$ cat config.mk
export PLATFORM = asap7
export DESIGN_NAME = btn_event_decoder
export DESIGN_NICKNAME = d
export VERILOG_FILES = /design/src/rtl/btn_pkg.sv /design/src/rtl/ms_tick_gen.sv /design/src/rtl/btn_event_decoder.sv
export SDC_FILE = /design/constraint.sdc
export NUM_CORES = 1
export LEC_CHECK = 0
export ABC_AREA = 1
export BUFFER_PORTS_ARGS = -buffer_cell BUFx2_ASAP7_75t_R
export CAP_MARGIN = 5
export CELL_PAD_IN_SITES_DETAIL_PLACEMENT = 0
export CELL_PAD_IN_SITES_GLOBAL_PLACEMENT = 1
export CORE_MARGIN = 1
export CORE_UTILIZATION = 55
export CORNER = BC
export CTS_BUF_LIST = BUFx4_ASAP7_75t_R BUFx8_ASAP7_75t_R
export DETAILED_ROUTE_END_ITERATION = 8
export PLACE_DENSITY = 0.95
export SLEW_MARGIN = 20
export SYNTH_ARGS = -nofsm -noshare
export SYNTH_HDL_FRONTEND = slang
export SYNTH_HIERARCHICAL = 1
export SYNTH_MINIMUM_KEEP_SIZE = 0
export SYNTH_SLANG_ARGS = --single-unit
$ cat constraint.sdc
# times in ps, capacitances in fF
create_clock -name clk -period 410 [get_ports clk]
set_clock_uncertainty 20 [all_clocks]
set_input_delay 82 -clock clk [delete_from_list [all_inputs] [get_ports clk]]
set_output_delay 82 -clock clk [all_outputs]
set_load 2 [all_outputs]
$ cat src/rtl/btn_pkg.sv
// Shared types and default timing for the button event decoder and its tick source.
// Pure declarations; no logic, no latency.
package btn_pkg;

  typedef enum logic [1:0] {
    ST_IDLE      = 2'd0,
    ST_PRESSED   = 2'd1,
    ST_LONG_HELD = 2'd2
  } btn_state_e;

  localparam int DEF_TICK_DIV  = 100_000;
  localparam int DEF_LONG_MS   = 1000;
  localparam int DEF_REPEAT_MS = 200;

  function automatic logic is_held(input btn_state_e s);
    return (s == ST_PRESSED) || (s == ST_LONG_HELD);
  endfunction

endpackage

$ cat src/rtl/ms_tick_gen.sv
// Free-running divider: one-clk o_tick every TICK_DIV clks, first at cycle TICK_DIV after reset.
// Tick is a decode of the counter register; no backpressure, never stalls.
module ms_tick_gen
  import btn_pkg::*;
#(
  parameter int TICK_DIV = DEF_TICK_DIV
) (
  input  logic clk,
  input  logic reset,
  output logic o_tick
);

  localparam int DIV_W = (TICK_DIV > 1) ? $clog2(TICK_DIV) : 1;
  localparam logic [DIV_W-1:0] DIV_LAST = DIV_W'(TICK_DIV - 1);

  logic [DIV_W-1:0] div_q;
  logic [DIV_W-1:0] div_d;

  always_comb begin
    div_d = div_q + 1'b1;
    if (div_q == DIV_LAST) begin
      div_d = '0;
    end
  end

  always_ff @(posedge clk) begin
    if (reset) begin
      div_q <= '0;
    end else begin
      div_q <= div_d;
    end
  end

  assign o_tick = (div_q == DIV_LAST);

endmodule

$ cat src/rtl/btn_event_decoder.sv
// Classifies debounced presses into short / long / auto-repeat strobes; all outputs registered,
// strobes appear one clk after the sampling edge. No backpressure: strobes are fire-and-forget.
module btn_event_decoder
  import btn_pkg::*;
#(
  parameter int TICK_DIV  = DEF_TICK_DIV,
  parameter int LONG_MS   = DEF_LONG_MS,
  parameter int REPEAT_MS = DEF_REPEAT_MS
) (
  input  logic clk,
  input  logic reset,
  input  logic i_btn,
  output logic o_short,
  output logic o_long,
  output logic o_repeat,
  output logic o_held
);

  localparam int MS_W = $clog2(LONG_MS);
  localparam int RP_W = $clog2(REPEAT_MS + 1);
  localparam logic [MS_W-1:0] MS_LAST = MS_W'(LONG_MS - 1);
  localparam logic [RP_W-1:0] RP_LAST = RP_W'(REPEAT_MS - 1);

  btn_state_e      state_q, state_d;
  logic [MS_W-1:0] ms_cnt_q, ms_cnt_d;
  logic [RP_W-1:0] rep_cnt_q, rep_cnt_d;
  logic            short_q, short_d;
  logic            long_q, long_d;
  logic            rep_stb_q, rep_stb_d;
  logic            held_q, held_d;
  logic            tick;

  ms_tick_gen #(
    .TICK_DIV(TICK_DIV)
  ) u_tick (
    .clk   (clk),
    .reset (reset),
    .o_tick(tick)
  );

  // Release is tested before the tick so a release on the terminal tick wins.
  always_comb begin
    state_d   = state_q;
    ms_cnt_d  = ms_cnt_q;
    rep_cnt_d = rep_cnt_q;
    short_d   = 1'b0;
    long_d    = 1'b0;
    rep_stb_d = 1'b0;
    case (state_q)
      ST_IDLE: begin
        if (i_btn) begin
          state_d  = ST_PRESSED;
          ms_cnt_d = '0;
        end
      end
      ST_PRESSED: begin
        if (!i_btn) begin
          short_d = 1'b1;
          state_d = ST_IDLE;
        end else if (tick) begin
          if (ms_cnt_q == MS_LAST) begin
            long_d    = 1'b1;
            state_d   = ST_LONG_HELD;
            rep_cnt_d = '0;
          end else begin
            ms_cnt_d = ms_cnt_q + 1'b1;
          end
        end
      end
      ST_LONG_HELD: begin
        if (!i_btn) begin
          state_d = ST_IDLE;
        end else if (tick) begin
          if (rep_cnt_q == RP_LAST) begin
            rep_stb_d = 1'b1;
            rep_cnt_d = '0;
          end else begin
            rep_cnt_d = rep_cnt_q + 1'b1;
          end
        end
      end
      default: begin
        state_d = ST_IDLE;
      end
    endcase
    held_d = is_held(state_d);
  end

  always_ff @(posedge clk) begin
    if (reset) begin
      state_q   <= ST_IDLE;
      ms_cnt_q  <= '0;
      rep_cnt_q <= '0;
      short_q   <= 1'b0;
      long_q    <= 1'b0;
      rep_stb_q <= 1'b0;
      held_q    <= 1'b0;
    end else begin
      state_q   <= state_d;
      ms_cnt_q  <= ms_cnt_d;
      rep_cnt_q <= rep_cnt_d;
      short_q   <= short_d;
      long_q    <= long_d;
      rep_stb_q <= rep_stb_d;
      held_q    <= held_d;
    end
  end

  assign o_short  = short_q;
  assign o_long   = long_q;
  assign o_repeat = rep_stb_q;
  assign o_held   = held_q;

endmodule

Word-level counts from Yosys, hierarchy flattened --
Cells that the tools add are included.
Operators by class: $add $sub $neg 3, multiply operators 0, divide/modulo/power cells 0, $lt $le $gt $ge 0, equal/unequal tests 14, shift operators 0, muxes and demuxes 21, bitwise gates (word level) 4, reduce and logical (&&, ||, !) cells 10
Operator list (count):
- 2-to-1 mux 8 bit | 6
- 2-to-1 mux 10 bit | 4
- case mux 10 bit (2 select lines) | 1
- adder 17 x 1 -> 17 bit, second input constant | 1
- == test 17 bit, second input constant | 1
- case mux 8 bit (2 select lines) | 1
- != test 2 bit, second input constant | 7
- adder 10 x 1 -> 10 bit, second input constant | 1
- == test 10 bit, second input constant | 1
- 2-to-1 mux 2 bit | 5
- adder 8 x 1 -> 8 bit, second input constant | 1
- == test 8 bit, second input constant | 1
- OR reduction 4 bit | 2
- case mux 2 bit (3 select lines) | 1
- AND reduction 6 bit | 1
- AND reduction 5 bit | 1
- == test 2 x 1 -> 1 bit, second input constant | 2
- == test 2 bit, second input constant | 2
- inverter 1 bit | 4
- nonzero test 2 bit | 2
- OR reduction 2 bit | 2
- 2-to-1 mux 1 bit | 3
- logical NOT 2 bit | 1
- logical OR 1 bit | 1
Word-level totals: bits in registers 41, latch bits 0, memory bits (writable) 0, memory bits (read-only) 0, bits of input ports 3, output and inout port bits 4, logic and storage cells 60, memories kept 0

Logic depth before layout (Yosys ltp) --
word-level depth 7, depth in mapped cells 12, mapped depth without buffers 12

Cells and area by module --
Netlist, hierarchy kept.
Modules (own cells, without submodules):
- btn_event_decoder | times used 1, cells each 162, area an instance 20.164 um2, sequential area each 6.998 um2
- ms_tick_gen | times used 1, cells each 113, area an instance 15.178 um2, sequential area each 4.957 um2

Worst setup path after synthesis --
No wires, ideal clock.
kind flip-flop to flip-flop, start register u_tick.div_q[0], end register ms_cnt_q[8], setup time 15.3 ps, data arrival time 216.1 ps, data required time 374.7 ps, setup slack 158.6 ps, stages on the path, launching flop included 12, buffers on the path 0, cells stage by stage DFFHQNx1 > NOR2x2 > NAND2x2 > NOR2x2 > INVx3 > NOR2x1 > OA21x2 > INVx1 > AOI21x1 > NAND2x2 > XOR2x2 > NOR2x2
Between the ends: word-level cells in the longest chain between the ends 3
Ends and longest elaborated chain:
- start: declaration | RTL line ms_tick_gen.sv:16 | logic [DIV_W-1:0] div_q;
- start signal: assignment | RTL line ms_tick_gen.sv:30 | div_q <= div_d;
- == test 17 bit | RTL line ms_tick_gen.sv:34 | assign o_tick = (div_q == DIV_LAST);
- via tick | RTL line btn_event_decoder.sv:31 | logic tick;
- != test 2 bit (no source line)
- AND reduction 5 bit (no source line)
- end signal: assignment | RTL line btn_event_decoder.sv:100 | ms_cnt_q <= ms_cnt_d;
- end: declaration | RTL line btn_event_decoder.sv:25 | logic [MS_W-1:0] ms_cnt_q, ms_cnt_d;
The timed path passes the listed nets, and every way through them passes these cells. A chain may end at the register's enable or synchronous reset.

Final worst setup path --
Ends and elaborated chain as after synthesis.

==> impl_results.md <==
- DRC: 0
- # diodes: 0
- Clk slew on worst S/H paths: 18 ps
- Worst Hold Depth: 1
- Outcome: finished, final reports clean
- Fillers: ~340
- Critical path fanouts, max: 6
- CTS Buf Count: 5
- First-pass DRT Iterations: 2
- Peak Freq: 3880 MHz
- H-tree depth: 2
- Layout Cell Area excl Fill: 37.8 um^2
- Total Neg Setup Slack: 0 ps
- Final Slew Violations: 0
- Fin. Hold Viols: 0
- Pwr/cell area: 7220 nW/um^2
- Final core utilization: 60.8%
- CP max stage delay: 50 ps
- RSZ-0062 raised after global routing: no
- Total core area: just over 60 um^2
- Via Count: 1955
- Vias in the first global route: roughly 2.0k
- CP most frequent cell: NOR2x2
- Die Height: around 10 um
- Synth Net Count: 278
- P_leak: between 0.02 and 0.025 uW
- Register area share after synthesis: 33.8%
- Global-route wire length before repair: approximately 800 um
- Worst r2r path cells: 11
- CTS Hold Buffers Added: 0
- Slowest-stage cell, CP: DFFHQNx1
- Largest net degree at the start of global routing: 17
- Row count: 29
- Antenna-violating nets left: 0
- Buffer depth of the longest clock path: 2
- GPL Wtd Cong: 0.535
- Crit path capture type: register
- Die area: 100 um^2
- Clk sinks: 41
- Peak VDD IR: 2450 uV
- CTS tree: done
- Syn Std Cell Area: 35.3 um^2
- Period utilisation layout: 62.9%
- DP Area: 36.9 um^2
- DP Cell Count: 335
- YS warnings: 33
- CP Cell Sequence: NOR2x2 > NAND2x2 > NOR2x2 > INVx3 > NOR2x1 > OA21x2 > INVx1 > AOI21x1 > NAND2x2 > XOR2x2 > NOR2x2
- Synth cell types: 28
- Tmin final: 258 ps
- Hold Crit Class: reg2reg
- Kind of critical path: reg2reg
- HPWL Detailed: 342 um
- Worst path required time: approximately 430 ps
- Relative slew margins: 40.7%
- Worst-Skew Late Latency: approximately 42 ps
- GRT Util Overall: 6.02%
- Setup-failing EPs final: 0
- FF+latch count, synth: 41
- # Post-CTS Setup Buffers: 0
- # Max-Cap Violations: 0
- WHS: about 17 ps
- Tightest Pin Transition: roughly 190 ps
- Post-DR wirelength/cell: 1.25 um
- Average size of a mapped cell: 0.129 um^2
- Area Growth Syn to Fin: 6.89%
- Port bufs: 6
- Commonest non-fill, non-tap cell in the layout: NOR2x1
- Cells after synthesis: 275
- Crit start category: register
- Boundary Pins: 7
- Fin nets: 287
- Clk root buf: BUFx4
- Total Wirelength: 429 um
- CP Data Arrival Time: 273 ps
- Total grt overflow: 0
- Share of post-route cells with drive strength above 1: roughly a quarter
- Starting Density: between 50% and 60%
- Post-route insts no fill: 343
- Commonest cells after routing, fill and taps aside: NOR2x1, NAND2x1, DFFHQNx1, INVx1, AOI21x1
- Resized Gates After CTS: 0
- First DRT Iteration DRCs: 10
- Die width: 10.0 um
- Vias per inst: 5.70
[flip-flops by register name (all words and copies together), names as in the netlist]
name and flops:
o_short 1, rep_cnt_q 8, o_repeat 1, o_held 1
o_long 1, ms_cnt_q 10, state_q 2, u_tick/div_q 17
[worst max-delay path, delay by kind of cell, from the launching register on]
family	cells	cell delay, ps
xor+xnor	1	25
compound gates	2	44
buf+inv	2	18
simple gates	6	90
flops	1	50
[routing by layer]
layer	wire [um]	vias to the layer above	part of all wire (%)	GRT usage [%]
M7	0	-	0	0
M6	0	0	0	0
M5	8	0	1.9	1.87
M4	24	7	5.6	2.00
M3	212	37	49	12.6
M2	183	1050	43	12.7
M1	-	861	-	-
[Yosys cell counts]
| master | number | area (um^2) |
|---|---|---|
| AND4x2 | 2 | 0.233 |
| OAI21x1 | 11 | 1.28 |
| NAND2x2 | 6 | 0.875 |
| BUFx3 | 1 | 0.0875 |
| AND3x2 | 1 | 0.102 |
| NAND3x1 | 7 | 1.12 |
| AO21x1 | 4 | 0.350 |
| BUFx4f | 1 | 0.117 |
| AND3x1 | 8 | 0.700 |
| AND2x2 | 9 | 0.787 |
| AOI21x1 | 17 | 1.98 |
| BUFx12f | 1 | 0.262 |
| DFFHQNx1 | 41 | 12.0 |
| INVx1 | 37 | 1.62 |
| XOR2x2 | 10 | 1.60 |
| INVx2 | 1 | 0.0583 |
| NOR2x2 | 16 | 2.33 |
| NOR2x1 | 43 | 3.76 |
| NAND2x1 | 41 | 3.59 |
| XNOR2x2 | 7 | 1.12 |
| OR2x2 | 2 | 0.175 |
| OR5x1 | 1 | 0.117 |
| INVx3 | 1 | 0.0729 |
| NOR3x2 | 1 | 0.292 |
| AOI211x1 | 1 | 0.175 |
| BUFx6f | 1 | 0.146 |
| OA211x2 | 1 | 0.117 |
| OA21x2 | 3 | 0.306 |
[worst paths after layout]
path,end,startpoint,slack [ps]
worst min register to register,ms_cnt_q[5],ms_cnt_q[5],17
worst max-delay path,ms_cnt_q[8],u_tick/div_q[0],152
worst min-delay path,ms_cnt_q[5],ms_cnt_q[5],17
worst max register to register,ms_cnt_q[8],u_tick/div_q[0],152
[final cells by class]
type,count,area (um^2),share of cell area [%]
multi-input combinational,191,21.0,55.7
timing repair buffer,6,0.437,1.16
tap,58,1.69,4.48
sequential,41,12.0,31.6
clock buffer,7,0.860,2.28
clock inverter,1,0.0583,0.154
inverter,39,1.75,4.63
[power breakdown]
group	switching, uW	total (uW)	internal (uW)
Clock	49.7	102	51.9
Combinational	11.1	17.2	6.01
Sequential	2.19	154	152
[metrics by stage]
step                total power, uW  worst slack (ps)
finish                          273               152
global route                    279               142
CTS                             274               152
detailed placement              177               148
global placement                177               152
floorplan                       176               159
[cells by family (layout without fill, tap and decap cells)]
| logic type | Yosys count | in the layout | synth area share, % |
|---|---|---|---|
| AND/OR/NAND/NOR | 137 | 137 | 39.9 |
| flip-flops | 41 | 41 | 33.8 |
| AO/OA/AOI/OAI | 37 | 37 | 11.9 |
| XOR/XNOR | 17 | 17 | 7.71 |
| buffers and inverters | 43 | 53 | 6.68 |
(Power assumes the default switching activity.)
